==> config.mk <==
export PLATFORM = asap7
export DESIGN_NAME = rf_write_arbiter
export DESIGN_NICKNAME = d
export VERILOG_FILES = /design/src/rtl/rf_write_arbiter.sv
export SDC_FILE = /design/constraint.sdc
export NUM_CORES = 1
export LEC_CHECK = 0
export BUFFER_PORTS_ARGS = -buffer_cell BUFx4_ASAP7_75t_R
export CELL_PAD_IN_SITES_DETAIL_PLACEMENT = 1
export CELL_PAD_IN_SITES_GLOBAL_PLACEMENT = 1
export CORE_ASPECT_RATIO = 1.4
export CORE_UTILIZATION = 39
export CORNER = WC
export DETAILED_ROUTE_END_ITERATION = 7
export GPL_TIMING_DRIVEN = 0
export MAX_ROUTING_LAYER = M5
export PLACE_DENSITY = 0.82
export SYNTH_ARGS = -nofsm -noshare
export SYNTH_HDL_FRONTEND = slang
export SYNTH_SLANG_ARGS = --single-unit
==> constraint.sdc <==
# times in ps, capacitances in fF
create_clock -name CLK -period 550 [get_ports CLK]
set_input_delay 55 -clock CLK [delete_from_list [all_inputs] [get_ports CLK]]
set_output_delay 55 -clock CLK [all_outputs]
set_load 0.5 [all_outputs]
==> src/rtl/rf_write_arbiter.sv <==
// rf_write_arbiter
// Shares the single register-file write port between the writeback stage (WB),
// the jal link write (LNK) and the multiply/divide unit (MDU). At most one real
// write is granted per cycle and presented on a registered write port one clock
// later. Writes aimed at gr0 are acknowledged immediately and never reach the
// port. A per-register scoreboard tracks MDU destinations that are still
// outstanding so the hazard unit can stall dependent reads.
//
// Handshake: a requester transfers in any cycle where its valid and ready are
// both 1. Each ready is combinational from the current valids, the request
// destinations and starve_cnt. A requester keeps valid and its payload stable
// until it is granted. All readies are forced to 0 while RSTn is low.
module rf_write_arbiter #(
   parameter int STARVE_LIMIT = 4,
   parameter int NREG         = 32
) (
   input  logic            CLK,
   input  logic            RSTn,
   // writeback stage
   input  logic            wb_valid,
   input  logic [4:0]      wb_num,
   input  logic [31:0]     wb_data,
   output logic            wb_ready,
   // jal link write, always to gr31
   input  logic            lnk_valid,
   input  logic [31:0]     lnk_pc,
   output logic            lnk_ready,
   // multiply/divide unit
   input  logic            mdu_issue,
   input  logic [4:0]      mdu_issue_num,
   input  logic            mdu_valid,
   input  logic [4:0]      mdu_num,
   input  logic [31:0]     mdu_data,
   output logic            mdu_ready,
   // registered write port
   output logic            RegWriteW,
   output logic [4:0]      WriteRegW,
   output logic [31:0]     wr_data,
   // scoreboard and debug
   output logic [NREG-1:0] pending,
   output logic [2:0]      starve_cnt
);

   // Source that owns the write port this cycle; exposed internally so a
   // checker can bind to it.
   typedef enum logic [1:0] {
      SRC_NONE = 2'd0,
      SRC_WB   = 2'd1,
      SRC_LNK  = 2'd2,
      SRC_MDU  = 2'd3
   } src_e;

   localparam logic [4:0] LNK_REG    = 5'd31;
   localparam logic [4:0] ZERO_REG   = 5'd0;
   localparam logic [2:0] STARVE_MAX = 3'd7;
   localparam logic [2:0] STARVE_THR = 3'(STARVE_LIMIT);

   // state
   logic            regwrite_q,   regwrite_d;
   logic [4:0]      write_reg_q,  write_reg_d;
   logic [31:0]     wr_data_q,    wr_data_d;
   logic [NREG-1:0] pending_q,    pending_d;
   logic [2:0]      starve_cnt_q, starve_cnt_d;

   // request classification
   logic wb_real;    // WB wants the port
   logic wb_drop;    // WB targets gr0, acknowledged without a write
   logic mdu_real;   // MDU wants the port
   logic mdu_drop;   // MDU targets gr0, acknowledged without a write
   logic mdu_urgent; // MDU has lost often enough to jump the queue
   src_e winner;

   // grants before reset gating
   logic wb_gnt;
   logic lnk_gnt;
   logic mdu_gnt;

   // Classify the requests and pick the port owner: WB > LNK > MDU, except a
   // starved MDU request takes the port ahead of both.
   always_comb begin
      wb_real    = wb_valid && (wb_num != ZERO_REG);
      wb_drop    = wb_valid && (wb_num == ZERO_REG);
      mdu_real   = mdu_valid && (mdu_num != ZERO_REG);
      mdu_drop   = mdu_valid && (mdu_num == ZERO_REG);
      mdu_urgent = mdu_real && (starve_cnt_q >= STARVE_THR);
      winner     = SRC_NONE;
      if (mdu_urgent) begin
         winner = SRC_MDU;
      end else if (wb_real) begin
         winner = SRC_WB;
      end else if (lnk_valid) begin
         winner = SRC_LNK;
      end else if (mdu_real) begin
         winner = SRC_MDU;
      end
   end

   // Grants: the port winner plus any gr0 request, which never competes.
   always_comb begin
      wb_gnt  = wb_drop || (winner == SRC_WB);
      lnk_gnt = (winner == SRC_LNK);
      mdu_gnt = mdu_drop || (winner == SRC_MDU);
   end

   assign wb_ready  = RSTn && wb_gnt;
   assign lnk_ready = RSTn && lnk_gnt;
   assign mdu_ready = RSTn && mdu_gnt;

   // Next write-port contents: load the winner, otherwise drop the enable and
   // keep address/data as they were.
   always_comb begin
      regwrite_d  = 1'b0;
      write_reg_d = write_reg_q;
      wr_data_d   = wr_data_q;
      case (winner)
         SRC_WB: begin
            regwrite_d  = 1'b1;
            write_reg_d = wb_num;
            wr_data_d   = wb_data;
         end
         SRC_LNK: begin
            regwrite_d  = 1'b1;
            write_reg_d = LNK_REG;
            wr_data_d   = lnk_pc;
         end
         SRC_MDU: begin
            regwrite_d  = 1'b1;
            write_reg_d = mdu_num;
            wr_data_d   = mdu_data;
         end
         default: begin
            regwrite_d  = 1'b0;
         end
      endcase
   end

   // Starvation counter: counts consecutive cycles a real MDU request loses,
   // saturating; any MDU grant or an idle MDU clears it.
   always_comb begin
      starve_cnt_d = starve_cnt_q;
      if (!mdu_valid || mdu_gnt) begin
         starve_cnt_d = 3'd0;
      end else if (mdu_real && (starve_cnt_q != STARVE_MAX)) begin
         starve_cnt_d = starve_cnt_q + 3'd1;
      end
   end

   // Scoreboard: a granted MDU result retires its destination, a new issue
   // marks one outstanding. The issue is applied last so it wins a same-register
   // collision. gr0 is never outstanding.
   always_comb begin
      pending_d = pending_q;
      if (mdu_gnt && mdu_real) begin
         pending_d[mdu_num] = 1'b0;
      end
      if (mdu_issue && (mdu_issue_num != ZERO_REG)) begin
         pending_d[mdu_issue_num] = 1'b1;
      end
      pending_d[0] = 1'b0;
   end

   // State registers with asynchronous active-low reset.
   always_ff @(posedge CLK or negedge RSTn) begin
      if (!RSTn) begin
         regwrite_q   <= 1'b0;
         write_reg_q  <= 5'd0;
         wr_data_q    <= 32'd0;
         pending_q    <= '0;
         starve_cnt_q <= 3'd0;
      end else begin
         regwrite_q   <= regwrite_d;
         write_reg_q  <= write_reg_d;
         wr_data_q    <= wr_data_d;
         pending_q    <= pending_d;
         starve_cnt_q <= starve_cnt_d;
      end
   end

   assign RegWriteW  = regwrite_q;
   assign WriteRegW  = write_reg_q;
   assign wr_data    = wr_data_q;
   assign pending    = pending_q;
   assign starve_cnt = starve_cnt_q;

endmodule
==> impl_metrics.toml <==
[synthesis]
syn-cell-area_um2 = 70.4
yosys_warnings = 1
ys_types = 32
synth_xor_area_share_pct = 0.228
synthCells = 560
synth_ff_type = "DFFASRHQNx1"
synthArstFlopShare_pct = 100
synth-seq-cells = 72
yosys.area_share.simple_pct = 22.7
synth-adder-area-share_pct = 0
synth_comb_area_leader = "simple AND/OR/NAND/NOR gates"
synth.avg_cell_area_um2 = 0.126
synth_compound_gate_area_share_pct = 20.5
ys_seq_area_share_pct = 38.8

[setup_path]
cp.required_ps = 495
endpoint_kind = "output port"
critPathMaxStageDelay_ps = 105
cp_top_family = "buffers and inverters"
crit_type = "flip-flop to output port"
worstPathCellList = "INVx1 > NAND3x1 > BUFx4f > BUFx6f > OA211x2 > BUFx2 > BUFx4"
cp.arrival_ps = 472
critPathLaunchType = "flip-flop"
cp_slowest_cell = "DFFASRHQNx1"
cp_num_buf_inv = 5
critPathMaxFanout = 10

[clock_network]
clock_path_buffers = 2
cts_root_buffer = "BUFx4"
clk_latency_ps = 91
clock_sinks = 72
htreeDepth = 3
clk_pin_slew_worst_paths_ps = 33
tritoncts = "built"
cts_buffers = 9

[place]
pre_cts_ws_ps = 36.6
gp_congestion = 0.620
dp_hpwl_um = 1770
port_buffers = 186

[layout]
multiInputGateArea_um2 = 30.6
layout_commonest_cell = "BUFx4"
nFillCells = 1356
diodes = 0
area_growth_syn_to_layout_pct = 39.1
nets = 945
register_area_um2 = 27.3
mostFrequentLayoutCells = "195 x BUFx4, 103 x INVx1, 72 x DFFASRHQNx1, 72 x TIEHIx1, 61 x AND3x1"
layout-drive-gt1-share_pct = 43.8
utilization_pct = 55.4

[detailed_routing]
drtAntennaViolNets = 0
firstDrtPassIters = 5
wl_per_cell_um = 2.34
drc = 0
routed_via_density = 6.84
drt_iter0_markers = 218
vias = 6491
drt-total-wl_um = 2220

[timing]
hold_viol = 0
rsz0062_at_grt = "false"
fmax_mhz = 1900
period_needed_ps = 527
setup_violations = 0
fin_tns_setup_ps = 0
fin_crit_sh_pct = 95.8
setup_ws_ps = 23.3
slew_violations = 0
max-slew-margin-rel_pct = 8.93
tightestPinTransition_ps = 291
skew_ps = 4.80

[pwr]
power_uw = 384
p_leak_uw = 1.02
ir_worst_vdd_v = 0.00161
power_density_nw_per_um2 = 3920

[global_routing]
first_global_vias = 6336
grt_pass1_wl_um = 3370
grt_overflow = 0
grt_max_degree = 76
track_usage_pct = 14.6

[floorplan]
core_area_um2 = 177
die_y_um = 17.9
die_x_um = 13.4
core.rowCount = 58
io_pins = 193
start_util_pct = 39.8
die_area_um2 = 239

[min_path]
hold_class = "input port to async pin"

[run_status]
run_status = "complete, no violations"

[run]
maxCapViolCount = 0
==> worst reg2reg max path, stage delays in order (launching register included) <==
cell and delay (ps):
DFFASRHQNx1 105, OA21x2 38, OA21x2 29, BUFx6f 33, NOR2x1 40, BUFx3 53
OA211x2 48, BUFx3 25
==> Yosys cell counts (2+ instances only) <==
| cell type | count | share of area [%] |
|---|---|---|
| INVx1 | 103 | 6.4 |
| DFFASRHQNx1 | 72 | 39 |
| AND3x1 | 61 | 7.6 |
| BUFx2 | 52 | 5.4 |
| OR3x1 | 47 | 5.8 |
| BUFx3 | 32 | 4.0 |
| AO32x1 | 30 | 5.0 |
| AOI21x1 | 19 | 3.1 |
| NAND2x1 | 19 | 2.4 |
| OR4x1 | 19 | 2.8 |
| OA33x2 | 18 | 3.7 |
| OA211x2 | 15 | 2.5 |
| OA22x2 | 14 | 2.9 |
| AND2x2 | 9 | 1.1 |
| BUFx6f | 7 | 1.5 |
| OR5x1 | 7 | 1.2 |
| AO221x1 | 5 | 1.0 |
| AO22x2 | 5 | 1.0 |
| AO21x1 | 4 | 0.50 |
| NOR2x1 | 4 | 0.50 |
| OA21x2 | 3 | 0.44 |
| OR2x2 | 3 | 0.37 |
| AND5x1 | 2 | 0.33 |
| NAND3x1 | 2 | 0.46 |
==> kinds of logic (layout without fill, tap and decap cells) <==
group / count (synthesis) / in the layout
xor+xnor: 1 / 1
flops: 72 / 72
buf+inv: 197 / 399
simple gates: 174 / 174
compound gates: 114 / 114
other cells: 2 / 73
==> through the flow <==
step	hold WS, ps	area [um^2]	std cells
after floorplan	26.8	73.5	631
after CTS	20.6	97.9	949
final	9.15	97.9	949
after global placement	103	95.8	933
after global routing	11.3	97.9	949
after detailed placement	104	95.8	933
==> what timing repair did <==
action,CTS,global route
setup buffers,0,0
hold buffers,0,0
gates resized for setup,0,1
setup endpoints to repair,0,1
==> where the power goes <==
part / internal [uW] / total, uW / leakage, uW / switching (uW)
sequential: 131 / 139 / 0.181 / 7.36
combinational: 91.7 / 149 / 0.797 / 57.0
clock: 54.2 / 95.7 / 0.0370 / 41.5
total: 277 / 384 / 1.02 / 106
==> registers in the layout (all words and copies together), names as in the netlist <==
name,cells
wr_data,32
RegWriteW,1
starve_cnt,3
pending,31
WriteRegW,5
==> routing by layer <==
layer	GRT usage, %	wire (um)	vias up
M6	-	0	0
M2	23.0	761	3492
M7	-	0	-
M5	4.00	115	0
M3	24.4	1150	494
M4	2.77	187	109
M1	-	-	2396
==> final timing paths <==
path | start | depth (start not counted) | end | slack [ps]
min reg2reg | WriteRegW[0] | 2 | WriteRegW[0] | 104
max in group asynchronous | RSTn | 1 | pending[24] | 460
min | RSTn | 1 | wr_data[25] | 9
max reg2reg | starve_cnt[2] | 7 | wr_data[17] | 151
max | starve_cnt[2] | 7 | wb_ready | 23
min in group CLK | mdu_issue_num[4] | 3 | pending[27] | 34
==> layout make-up <==
type / count / area share [%]
Clock buffer: 16 / 2.10
Buffer: 93 / 8.03
Tie cell: 73 / 3.26
Inverter: 104 / 4.68
Timing Repair Buffer: 186 / 19.4
Multi-Input combinational cell: 289 / 31.2
Sequential cell: 72 / 27.9
Tap cell: 116 / 3.45
Power figures use the tool's default switching activity.
